## config.mk

```make
export PLATFORM = ihp-sg13g2
export DESIGN_NAME = alu_exec_unit_flat
export DESIGN_NICKNAME = d
export VERILOG_FILES = /design/src/rtl/alu_exec_if.sv /design/src/rtl/alu_exec_unit.sv /design/src/flat_wrapper.sv
export SDC_FILE = /design/constraint.sdc
export NUM_CORES = 1
export LEC_CHECK = 0
export BUFFER_PORTS_ARGS = -buffer_cell sg13g2_buf_2
export CORE_UTILIZATION = 35
export DETAILED_ROUTE_END_ITERATION = 6
export PLACE_DENSITY = 0.46
export SYNTH_ARGS = -nofsm -noshare
export SYNTH_HDL_FRONTEND = slang
export SYNTH_SLANG_ARGS = --single-unit
```

## constraint.sdc

```tcl
create_clock -name clk_i -period 6.9 [get_ports clk_i]
set_input_delay 1.38 -clock clk_i [delete_from_list [all_inputs] [get_ports clk_i]]
set_output_delay 1.38 -clock clk_i [all_outputs]
set_load 0.01 [all_outputs]
```

## src/rtl/alu_exec_if.sv

```systemverilog
// Request/response bundle between the EX-stage issue logic and the ALU
// execution unit. Names are seen from the execution unit's side.
interface alu_exec_if #(
  parameter int WIDTH = 32
);
  logic             in_valid_i;
  logic             in_ready_o;
  logic [2:0]       ALUCtrl_i;
  logic [WIDTH-1:0] data1_i;
  logic [WIDTH-1:0] data2_i;
  logic             out_valid_o;
  logic             out_ready_i;
  logic [WIDTH-1:0] data_o;
  logic             zero_o;
  logic             busy_o;

  modport master (
    output in_valid_i, ALUCtrl_i, data1_i, data2_i, out_ready_i,
    input  in_ready_o, out_valid_o, data_o, zero_o, busy_o
  );

  modport slave (
    input  in_valid_i, ALUCtrl_i, data1_i, data2_i, out_ready_i,
    output in_ready_o, out_valid_o, data_o, zero_o, busy_o
  );
endinterface

```

## src/rtl/alu_exec_unit.sv

```systemverilog
// EX-stage ALU: single-cycle logic/shift/add ops, plus an iterative
// shift-add multiplier that holds the pipeline via busy_o.
module alu_exec_unit #(
  parameter int WIDTH   = 32,
  parameter int SHAMT_W = 5
) (
  input  logic       clk_i,
  input  logic       rst_i,
  alu_exec_if.slave  bus
);

  typedef enum logic [1:0] {
    S_IDLE = 2'd0,
    S_MUL  = 2'd1,
    S_HOLD = 2'd2
  } state_t;

  localparam logic [2:0] OP_AND = 3'b000;
  localparam logic [2:0] OP_XOR = 3'b001;
  localparam logic [2:0] OP_SLL = 3'b010;
  localparam logic [2:0] OP_ADD = 3'b011;
  localparam logic [2:0] OP_SUB = 3'b100;
  localparam logic [2:0] OP_MUL = 3'b101;
  localparam logic [2:0] OP_SRA = 3'b110;
  localparam logic [2:0] OP_RSV = 3'b111;

  localparam logic [SHAMT_W-1:0] LAST =
    SHAMT_W'(WIDTH - 1);

  state_t             state_q, state_d;
  logic [WIDTH-1:0]   data_q, data_d;
  logic [WIDTH-1:0]   mcand_q, mcand_d;
  logic [WIDTH-1:0]   mplier_q, mplier_d;
  logic [WIDTH-1:0]   acc_q, acc_d;
  logic [SHAMT_W-1:0] cnt_q, cnt_d;

  logic               in_ready;
  logic               accept;
  logic [SHAMT_W-1:0] shamt;
  logic [WIDTH-1:0]   alu_res;
  logic [WIDTH-1:0]   acc_nxt;

  assign in_ready = (state_q == S_IDLE) ||
                    (state_q == S_HOLD && bus.out_ready_i);
  assign accept   = bus.in_valid_i && in_ready;
  assign shamt    = bus.data2_i[SHAMT_W-1:0];

  assign bus.in_ready_o  = in_ready;
  assign bus.out_valid_o = (state_q == S_HOLD);
  assign bus.busy_o      = (state_q == S_MUL);
  assign bus.data_o      = data_q;
  assign bus.zero_o      = (data_q == '0);

  always_comb begin
    alu_res = bus.data1_i + bus.data2_i;
    unique case (bus.ALUCtrl_i)
      OP_AND: alu_res = bus.data1_i & bus.data2_i;
      OP_XOR: alu_res = bus.data1_i ^ bus.data2_i;
      OP_SLL: alu_res = bus.data1_i << shamt;
      OP_ADD: alu_res = bus.data1_i + bus.data2_i;
      OP_SUB: alu_res = bus.data1_i - bus.data2_i;
      OP_SRA: alu_res = WIDTH'($signed(bus.data1_i) >>> shamt);
      OP_MUL: alu_res = '0;
      OP_RSV: alu_res = bus.data1_i + bus.data2_i;
      default: alu_res = bus.data1_i + bus.data2_i;
    endcase
  end

  assign acc_nxt = mplier_q[0] ? acc_q + mcand_q : acc_q;

  always_comb begin
    state_d  = state_q;
    data_d   = data_q;
    mcand_d  = mcand_q;
    mplier_d = mplier_q;
    acc_d    = acc_q;
    cnt_d    = cnt_q;
    unique case (state_q)
      S_IDLE, S_HOLD: begin
        if (accept) begin
          if (bus.ALUCtrl_i == OP_MUL) begin
            state_d  = S_MUL;
            mcand_d  = bus.data1_i;
            mplier_d = bus.data2_i;
            acc_d    = '0;
            cnt_d    = '0;
          end else begin
            state_d = S_HOLD;
            data_d  = alu_res;
          end
        end else if (state_q == S_HOLD && bus.out_ready_i) begin
          state_d = S_IDLE;
        end
      end
      S_MUL: begin
        acc_d    = acc_nxt;
        mcand_d  = mcand_q << 1;
        mplier_d = mplier_q >> 1;
        cnt_d    = cnt_q + 1'b1;
        // Last iteration commits the product straight into the result.
        if (cnt_q == LAST) begin
          state_d = S_HOLD;
          data_d  = acc_nxt;
        end
      end
      default: state_d = S_IDLE;
    endcase
  end

  always_ff @(posedge clk_i or posedge rst_i) begin
    if (rst_i) begin
      state_q  <= S_IDLE;
      data_q   <= '0;
      mcand_q  <= '0;
      mplier_q <= '0;
      acc_q    <= '0;
      cnt_q    <= '0;
    end else begin
      state_q  <= state_d;
      data_q   <= data_d;
      mcand_q  <= mcand_d;
      mplier_q <= mplier_d;
      acc_q    <= acc_d;
      cnt_q    <= cnt_d;
    end
  end

endmodule

```

## src/flat_wrapper.sv

```systemverilog
// flat-port wrapper written by rule: the top's interface ports become plain ports
module alu_exec_unit_flat 
#(
  parameter int WIDTH   = 32,
  parameter int SHAMT_W = 5
)
  (clk_i, rst_i, bus_in_valid_i, bus_ALUCtrl_i, bus_data1_i, bus_data2_i, bus_out_ready_i, bus_in_ready_o, bus_out_valid_o, bus_data_o, bus_zero_o, bus_busy_o);
  alu_exec_if #(.WIDTH(WIDTH)) bus_i ();
  input  logic clk_i;
  input  logic rst_i;
  input wire logic [$bits(bus_i.in_valid_i)-1:0] bus_in_valid_i;
  input wire logic [$bits(bus_i.ALUCtrl_i)-1:0] bus_ALUCtrl_i;
  input wire logic [$bits(bus_i.data1_i)-1:0] bus_data1_i;
  input wire logic [$bits(bus_i.data2_i)-1:0] bus_data2_i;
  input wire logic [$bits(bus_i.out_ready_i)-1:0] bus_out_ready_i;
  output wire logic [$bits(bus_i.in_ready_o)-1:0] bus_in_ready_o;
  output wire logic [$bits(bus_i.out_valid_o)-1:0] bus_out_valid_o;
  output wire logic [$bits(bus_i.data_o)-1:0] bus_data_o;
  output wire logic [$bits(bus_i.zero_o)-1:0] bus_zero_o;
  output wire logic [$bits(bus_i.busy_o)-1:0] bus_busy_o;
  assign bus_i.in_valid_i = bus_in_valid_i;
  assign bus_i.ALUCtrl_i = bus_ALUCtrl_i;
  assign bus_i.data1_i = bus_data1_i;
  assign bus_i.data2_i = bus_data2_i;
  assign bus_i.out_ready_i = bus_out_ready_i;
  assign bus_in_ready_o = bus_i.in_ready_o;
  assign bus_out_valid_o = bus_i.out_valid_o;
  assign bus_data_o = bus_i.data_o;
  assign bus_zero_o = bus_i.zero_o;
  assign bus_busy_o = bus_i.busy_o;
  alu_exec_unit #(.WIDTH(WIDTH), .SHAMT_W(SHAMT_W)) u_core (.clk_i(clk_i), .rst_i(rst_i), .bus(bus_i));
endmodule
```

==> results of run 1 <==
logic make-up (layout without fill, tap and decap cells):
kind of cell              count (synthesis)  count (layout)  synth area share
and+or+nand+nor                         861             861            0.2557
AOI/OAI and AO/OA                       649             649            0.2302
buffers and inverters                   398             489            0.1119
xor gates and xnor gates                151             151           0.07621
muxes                                   139             139           0.09602
DFF                                     135             135            0.2300
final cells by class:
type	instances	area (um2)	share of cell area
Clock buffer	49	2223	0.07170
Multi-Input combinational cell	1800	18930	0.6107
Clock inverter	7	38.10	0.001229
Timing Repair Buffer	354	2762	0.08909
Inverter	79	431.8	0.01393
Sequential cell	135	6613	0.2134
critical path: stages:
cell and delay [ns]:
buf_2 0.08, nor2b_1 0.34, nand2_1 0.29, buf_1 0.22, a221oi_1 0.22, and4_1 0.22, nor2_2 0.08, a221oi_1 0.40
a21o_1 0.29, a21oi_1 0.08, nor3_2 0.23, o21ai_1 0.19, a221oi_1 0.20, nor3_2 0.14, mux2_1 0.16, nand4_1 0.12
a22oi_1 0.10
state kept, by name (all words and copies together), names as in the netlist:
register	cells
u_core.acc_q	32
u_core.mplier_q	32
u_core.mcand_q	32
u_core.state_q	2
u_core.cnt_q	5
u_core.bus.data_o	32
power by group through the flow:
stage	clock network (uW)	registers, uW	logic [uW]
after global routing	1480	1770	1490
final	1430	1730	1350
after global placement	0	1740	1330
after floorplan	0	1610	1120
after detailed placement	0	1740	1330
after CTS	1440	1730	1340
placed cells by master (no fill, tap or decap), drive strengths merged, types with 61 or more instances in the layout:
cell and instances:
xnor2 103, a221oi 82, nand2 252, o21ai 280, nand3 61, dfrbpq 135
nor2 249, inv 86, a21oi 200, buf 403, mux2 127
per-layer routing:
| metal | track usage | share of wire | vias up |
|---|---|---|---|
| Metal5 | 0.001502 | 0.0042 | - |
| Metal3 | 0.1955 | 0.48 | 554 |
| Metal2 | 0.2482 | 0.46 | 8127 |
| Metal4 | 0.005106 | 0.052 | 18 |
| Metal1 | - | - | 8284 |
worst paths after layout:
path	from	endpoint	slack [ns]
min in group asynchronous	rst_i	u_core.mplier_q[24]	1.46
hold / removal	u_core.mplier_q[30]	u_core.mplier_q[29]	0.28
hold reg to reg	u_core.mplier_q[30]	u_core.mplier_q[29]	0.28
setup reg to reg	u_core.mcand_q[1]	u_core.bus.data_o[30]	3.31
max in group asynchronous	rst_i	u_core.bus.data_o[14]	4.17
setup / recovery	bus_ALUCtrl_i[2]	u_core.bus.data_o[31]	2.32
through the flow:
| stage | cells | setup WS, ns |
|---|---|---|
| after floorplan | 2333 | 3.006 |
| after global placement | 2368 | 2.160 |
| after detailed placement | 2368 | 2.046 |
| after CTS | 2424 | 2.386 |
| after global routing | 2424 | 2.134 |
| final | 2424 | 2.324 |
==> results.yml, run 1 <==
placement:
  placed_area_mm2: 0.02874
  place_hpwl_mm: 73.87
  port_buffers: 106
  place.gp.congestion: 0.5407
detailed_routing:
  drc: 0
  post_drt_wl_per_cell_um: 36.59
  post_drt_via_cell_ratio: 7.006
  drt_iter0_markers: 1010
  ant_nets: 0
  vias: 16980
  wl_metal4_mm: 4.593
  route.metal3.wl_mm: 42.96
  wl_metal2_mm: 40.77
  wl_mm: 88.70
  firstDrtPassIters: 5
power_and_ir_drop:
  clkPwrFrac: 0.317
  ir_drop_mv: 3.776
  power_density_mw_per_mm2: 145.3
  internal-power_uw: 3069
  switching_share: 0.3176
  fin_total_pwr_uw: 4503
  comb_power_share: 0.299
  seqPwrFrac: 0.385
  p_leak_uw: 3.263
  power_switching_uw: 1430
sta:
  period_needed_ns: 4.576
  max_freq_mhz: 218.5
  hold_viol: 0
  slew_headroom: 0.6823
  max_slew.worst_pin.slew_ns: 0.7967
  finalMaxSlewViolations: 0
  setup_tns_ns: 0
  drv_fanout: 1
  setup_viol: 0
  period_share: 0.6632
  rsz0062_at_grt: "no"
  skew_ns: 0.007700
  hold_slack_ns: 0.2779
flow_run:
  drv_cap: 0
worst_setup_path:
  reg2reg_depth: 16
  worstSetupPathType: "in2reg"
  crit_path_max_fanout: 8
  arrival_ns: 4.74
  end_kind: "flop"
  cp_data_required_time_ns: 7.07
  critPathLaunchType: "primary input"
floorplan:
  core_mm2: 0.08110
  fp-row-count: 75
  die_h_um: 321.7
  fp.dieW_um: 321.7
  tap_cells: 0
  pin_count: 107
  start_util: 0.3546
  die_area_mm2: 0.1035
global_routing:
  grt_pass1_vias: 17080
  grt_first_pass_wirelength_mm: 129.5
  grt.total_usage: 0.1115
  antenna_found_initial: 0
  grt_max_degree: 17
  overflow: 0
synth:
  avgSynthCellArea_um2: 12.33
  synth_cells: 2333
  syn_area_mm2: 0.02876
  synth.largest_area_cell: "dfrbpq_1"
  yosys_warnings: 1
  yosysTopAreaCellShare: 0.2300
  ys_ff_latch: 135
  synthTopCellsByArea: "dfrbpq_1 (23%), o21ai_1 (8.8%), mux2_1 (8.0%)"
  synth_cell_types: 37
  synth_seq_area_share: 0.2300
  yosysMostFrequentCell: "o21ai_1"
  ys_top_cells_by_count: "o21ai_1 (280), nand2_1 (251), buf_1 (249), nor2_1 (243), a21oi_1 (191)"
  synth-main-ff-cell: "dfrbpq_1"
  syn-num-nets: 2404
clock_tree:
  cts_buffers: 49
  cts-htree-levels: 5
  cts.clk_slew.worst_paths_ns: 0.02
  postCtsHoldBufs: 0
  postCtsSetupBuffers: 0
  cts_sinks: 135
  tritoncts: "built"
  clock-root-buffer: "buf_16"
  clkLatencyLatePin_ns: 0.30
  ctsResizeCount: 0
  cts.path.max_buffers: 3
outcome:
  status: "finished, violations left"
  violations: "fanout limit"
final_layout:
  nets: 2490
  post-route-util: 0.3822
  stdcell_area_mm2: 0.03100
  syn_to_final_growth_pct: 7.779
  fillCellCount: 5381
  drive_above_1_share: 0.07508
  antenna_cells: 0
worst_hold_path:
  whs_path_depth: 2
  hp-class: "reg2reg"
(Power assumes the default switching activity.)
==> inputs of run 2 (changes only) <==
- ABC_AREA: default -> 1
- PLACE_DENSITY: 0.46 -> 0.47
- clock period: 6.9 -> 4.8 ns (I/O delays scaled with it)
==> results.yml, run 2 <==
clock_tree:
  clkLatencyLatePin_ns: 0.38
  postCtsSetupBuffers: 0
  cts_buffers: 49
  clock-root-buffer: "buf_8"
  cts.path.max_buffers: 3
  postCtsHoldBufs: 0
  cts.clk_slew.worst_paths_ns: 0.02
  ctsResizeCount: 0
  cts-htree-levels: 5
  tritoncts: "built"
  cts_sinks: 135
synth:
  synth.largest_area_cell: "dfrbpq_1"
  syn-num-nets: 2368
  ys_top_cells_by_count: "nand2_1 (420), a21oi_1 (293), o21ai_1 (270), inv_1 (242), nor2_1 (219)"
  yosys_warnings: 1
  ys_ff_latch: 135
  synthTopCellsByArea: "dfrbpq_1 (26%), nand2_1 (12%), a21oi_1 (10%)"
  synth-main-ff-cell: "dfrbpq_1"
  syn_area_mm2: 0.02568
  yosysTopAreaCellShare: 0.2575
  avgSynthCellArea_um2: 11.18
  synth_cell_types: 36
  synth_seq_area_share: 0.2575
  synth_cells: 2297
  yosysMostFrequentCell: "nand2_1"
final_layout:
  layout_commonest_cell: "nand2_1"
  post-route-util: 0.3837
  drive_above_1_share: 0.1098
  syn_to_final_growth_pct: 8.358
  finalNonFillerCells: 2478
  mostFrequentLayoutCells: "nand2_1 (420), a21oi_1 (293), o21ai_1 (270)"
  nets: 2544
  stdcell_area_mm2: 0.02783
  antenna_cells: 0
sta:
  max_slew.worst_pin.slew_ns: 0.6570
  rsz0062_at_grt: "no"
  hold_viol: 0
  period_needed_ns: 4.140
  skew_ns: 0.008962
  max_freq_mhz: 241.6
  finalMaxSlewViolations: 0
  hold_slack_ns: 0.3001
  period_share: 0.8624
  setup_tns_ns: 0
  drv_fanout: 1
  slew_headroom: 0.7380
  setup_viol: 0
global_routing:
  grt_pass1_vias: 15290
  grt.total_usage: 0.1002
  grt_first_pass_wirelength_mm: 107.7
  antenna_found_initial: 0
  grt_max_degree: 17
  overflow: 0
detailed_routing:
  ant_nets: 0
  drc: 0
  firstDrtPassIters: 5
  post_drt_via_cell_ratio: 6.105
  vias: 15130
  post_drt_wl_per_cell_um: 29.17
  wl_mm: 72.29
  drt_iter0_markers: 922
worst_setup_path:
  crit_path_max_fanout: 5
  arrival_ns: 4.39
  slowest_delay_ns: 0.30
  rr_startpoint: "u_core.mcand_q[0]"
  rr_endpoint: "u_core.bus.data_o[30]"
  end_kind: "flop"
  reg2reg_depth: 39
  worstSetupPathType: "in2reg"
  slowest_stage: "nand2_1"
  critPathLaunchType: "primary input"
  reg2reg_slack_ns: 1.32
  cpMostUsedCell: "nand2_2"
  cp_data_required_time_ns: 5.05
placement:
  placedCellCount: 2422
  place_hpwl_mm: 61.50
  place.gp.congestion: 0.5380
  port_buffers: 106
  placed_area_mm2: 0.02629
floorplan:
  pin_count: 107
  fp.dieW_um: 305.9
  tap_cells: 0
  die_area_mm2: 0.09357
  core_mm2: 0.07253
  die_h_um: 305.9
  start_util: 0.3541
  fp-row-count: 71
power_and_ir_drop:
  power_density_mw_per_mm2: 205.9
  p_leak_uw: 2.870
  ir_drop_mv: 4.749
worst_hold_path:
  hold_end: "u_core.mplier_q[17]"
  hp-class: "reg2reg"
  hold_start: "u_core.mplier_q[17]"
  whs_path_depth: 2
outcome:
  status: "finished, violations left"
  violations: "fanout limit"
flow_run:
  drv_cap: 0
[run 2: changes by cell type after synthesis, moves of 40 or more]
cell,before,now
buf_1,249,140
inv_1,78,242
nand2_2,1,47
nand2_1,251,420
xnor2_1,103,41
a221oi_1,82,16
a21oi_1,191,293
mux2_1,127,40
and2_1,55,15
[run 2: report_power, final]
part           internal (uW)  total [uW]  switching (uW)
Sequential              2190        2420             228
Clock                    992        1420             428
Combinational            723        1890            1170
Total                   3900        5730            1820
[run 2: worst max path at each step]
stage / from / to / slack, ns / cells after the start
after floorplan: bus_data2_i[0] / u_core.bus.data_o[31] / 0.94 / 44
after global placement: bus_ALUCtrl_i[1] / u_core.bus.data_o[31] / 0.35 / 40
after detailed placement: bus_ALUCtrl_i[1] / u_core.bus.data_o[31] / 0.30 / 42
after CTS: bus_ALUCtrl_i[1] / u_core.bus.data_o[31] / 0.68 / 42
after global routing: bus_ALUCtrl_i[1] / u_core.bus.data_o[30] / 0.29 / 40
final: bus_ALUCtrl_i[1] / u_core.bus.data_o[31] / 0.66 / 42
[run 2: logic make-up (layout without fill, tap and decap cells)]
kind of cell / Yosys count / count (layout) / share of synthesized area
AO/OA/AOI/OAI: 658 / 658 / 0.2463
XOR/XNOR: 55 / 55 / 0.03109
buffers and inverters: 455 / 636 / 0.1328
flip-flops: 135 / 135 / 0.2575
multiplexers: 40 / 40 / 0.02826
AND/OR/NAND/NOR: 954 / 954 / 0.3040
[run 2: per-stage QoR]
step	setup WS (ns)	total power (uW)
floorplan	0.9361	3757
global placement	0.3505	4307
detailed placement	0.2991	4322
CTS	0.6758	5754
global route	0.2885	6109
finish	0.6603	5731
[run 2: cell type report]
type                            instances  area, um2
Fill cell                            4956      44700
Multi-Input combinational cell       1707      15660
Sequential cell                       135       6613
Timing Repair Buffer                  302       2384
Inverter                              278       1631
Clock buffer                           49       1504
Clock inverter                          7      38.10
[run 2: worst max-delay path, delay by kind of cell]
kind	cells	cell delay, ns
and+or+nand+nor	39	3.20
buffers and inverters	1	0.08
AOI/OAI and AO/OA	2	0.13
[run 2: per-layer routing]
metal,GRT usage,up-vias,wire (um)
Metal1,-,7925,-
Metal2,0.2232,6934,34440
Metal3,0.1790,268,35790
Metal4,0.002407,2,2049
Metal5,0,-,5
==> inputs of run 3 (changes only) <==
- MAX_ROUTING_LAYER: default -> Metal4
- SKIP_LAST_GASP: default -> 1
==> results.yml, run 3 (synthesis results as in run 2) <==
power_and_ir_drop:
  switching_share: 0.3182
  ir_drop_mv: 4.774
  internal-power_uw: 3904
  p_leak_uw: 2.870
  clkPwrFrac: 0.248
  seqPwrFrac: 0.422
  power_switching_uw: 1824
  power_density_mw_per_mm2: 205.9
  comb_power_share: 0.330
  fin_total_pwr_uw: 5731
worst_setup_path:
  crit_path_max_fanout: 5
  end_kind: "flop"
  critPathLaunchType: "primary input"
  arrival_ns: 4.38
  cp_data_required_time_ns: 5.05
  cp_top_family: "simple AND/OR/NAND/NOR gates"
  slowest_delay_ns: 0.30
  cpMostUsedCell: "nand2_2"
  worstSetupPathType: "in2reg"
  slowest_stage: "nand2_1"
  path_buf_inv: 1
detailed_routing:
  post_drt_via_cell_ratio: 6.164
  firstDrtPassIters: 4
  route.metal3.wl_mm: 35.78
  wl_mm: 72.34
  vias: 15280
  highest_layer: "Metal4"
  post_drt_wl_per_cell_um: 29.19
  wl_metal2_mm: 34.07
  drt_iter0_markers: 936
  wl_metal4_mm: 2.496
  drc: 0
  ant_nets: 0
global_routing:
  antenna_found_initial: 0
  grt_max_degree: 17
  grt.total_usage: 0.1383
  grt_first_pass_wirelength_mm: 107.9
  grt_pass1_vias: 15410
  overflow: 0
sta:
  rsz0062_at_grt: "no"
  slew_headroom: 0.7567
  max_slew.worst_pin.slew_ns: 0.6101
  max_freq_mhz: 242.2
  hold_viol: 0
  period_needed_ns: 4.129
  finalMaxSlewViolations: 0
  skew_ns: 0.008093
  setup_viol: 0
  setup_ws_ns: 0.6713
  setup_tns_ns: 0
  period_share: 0.8601
  drv_fanout: 1
worst_hold_path:
  hp-class: "reg2reg"
clock_tree:
  cts_buffers: 49
  clkLatencyLatePin_ns: 0.38
  cts.clk_slew.worst_paths_ns: 0.02
  cts_sinks: 135
  clock-root-buffer: "buf_8"
  postCtsSetupBuffers: 0
  cts.path.max_buffers: 3
  ctsResizeCount: 0
  tritoncts: "built"
  postCtsHoldBufs: 0
  cts-htree-levels: 5
final_layout:
  layout_commonest_cell: "nand2_1"
  mostFrequentLayoutCells: "nand2_1 (420), a21oi_1 (293), o21ai_1 (270)"
  drive_above_1_share: 0.1098
  syn_to_final_growth_pct: 8.358
  stdcell_area_mm2: 0.02783
  nets: 2544
  antenna_cells: 0
  finalNonFillerCells: 2478
placement:
  place_hpwl_mm: 61.50
  placed_area_mm2: 0.02629
  place.gp.congestion: 0.6683
  port_buffers: 106
  place_ws_ns: 0.2991
  placedCellCount: 2422
floorplan:
  tap_cells: 0
  fp-row-count: 71
  start_util: 0.3541
  fp.dieW_um: 305.9
  die_h_um: 305.9
  pin_count: 107
  die_area_mm2: 0.09357
  core_mm2: 0.07253
outcome:
  violations: "fanout limit"
  status: "finished, violations left"
flow_run:
  drv_cap: 0
-- run 3: cell counts in the layout (fill, tap and decap cells not counted) --
Identical to the previous run, type by type.
-- run 3: path summary, 6_finish.rpt --
kind                                          start                    end  slack (ns)  depth (start not counted)
worst max register to register    u_core.mcand_q[0]  u_core.bus.data_o[30]        1.30                         39
min in group asynchronous                     rst_i        u_core.acc_q[8]        0.98                          2
max in group asynchronous                     rst_i    u_core.mplier_q[10]        2.80                          6
worst min register to register  u_core.mplier_q[17]    u_core.mplier_q[17]        0.30                          2
worst min-delay path            u_core.mplier_q[17]    u_core.mplier_q[17]        0.30                          2
worst max-delay path               bus_ALUCtrl_i[1]  u_core.bus.data_o[31]        0.67                         42
-- run 3: worst min-delay path: stages, from the launching register on --
cell and delay [ns]:
dfrbpq_1 0.16, inv_1 0.04, o21ai_1 0.06
-- run 3: power groups by stage --
| stage | logic (uW) | clock network, uW | registers [uW] |
|---|---|---|---|
| 2_1_floorplan | 1380 | 0 | 2380 |
| 3_3_place_gp | 1870 | 0 | 2440 |
| 3_5_place_dp | 1880 | 0 | 2440 |
| 4_1_cts | 1890 | 1430 | 2430 |
| 5_1_grt | 2140 | 1500 | 2470 |
| 6_report | 1890 | 1420 | 2420 |
-- run 3: final cells by class --
type / instances / area (um2)
Fill cell: 4956 / 44700
Multi-Input combinational cell: 1707 / 15660
Sequential cell: 135 / 6613
Timing Repair Buffer: 302 / 2384
Inverter: 278 / 1631
Clock buffer: 49 / 1504
Clock inverter: 7 / 38.10
-- run 3: metal layers --
layer   vias to the layer above  global-route usage
Metal4                        0            0.002816
Metal5                        -                   -
Metal2                     7025              0.2223
Metal3                      321              0.1791
Metal1                     7929                   -
-- run 3: metrics by stage --
step	util	hold slack (ns)
final	0.3837	0.2995
after global routing	0.3837	0.3150
after CTS	0.3837	0.3016
after detailed placement	0.3624	0.2895
after global placement	0.3624	0.2856
after floorplan	-	0.2680
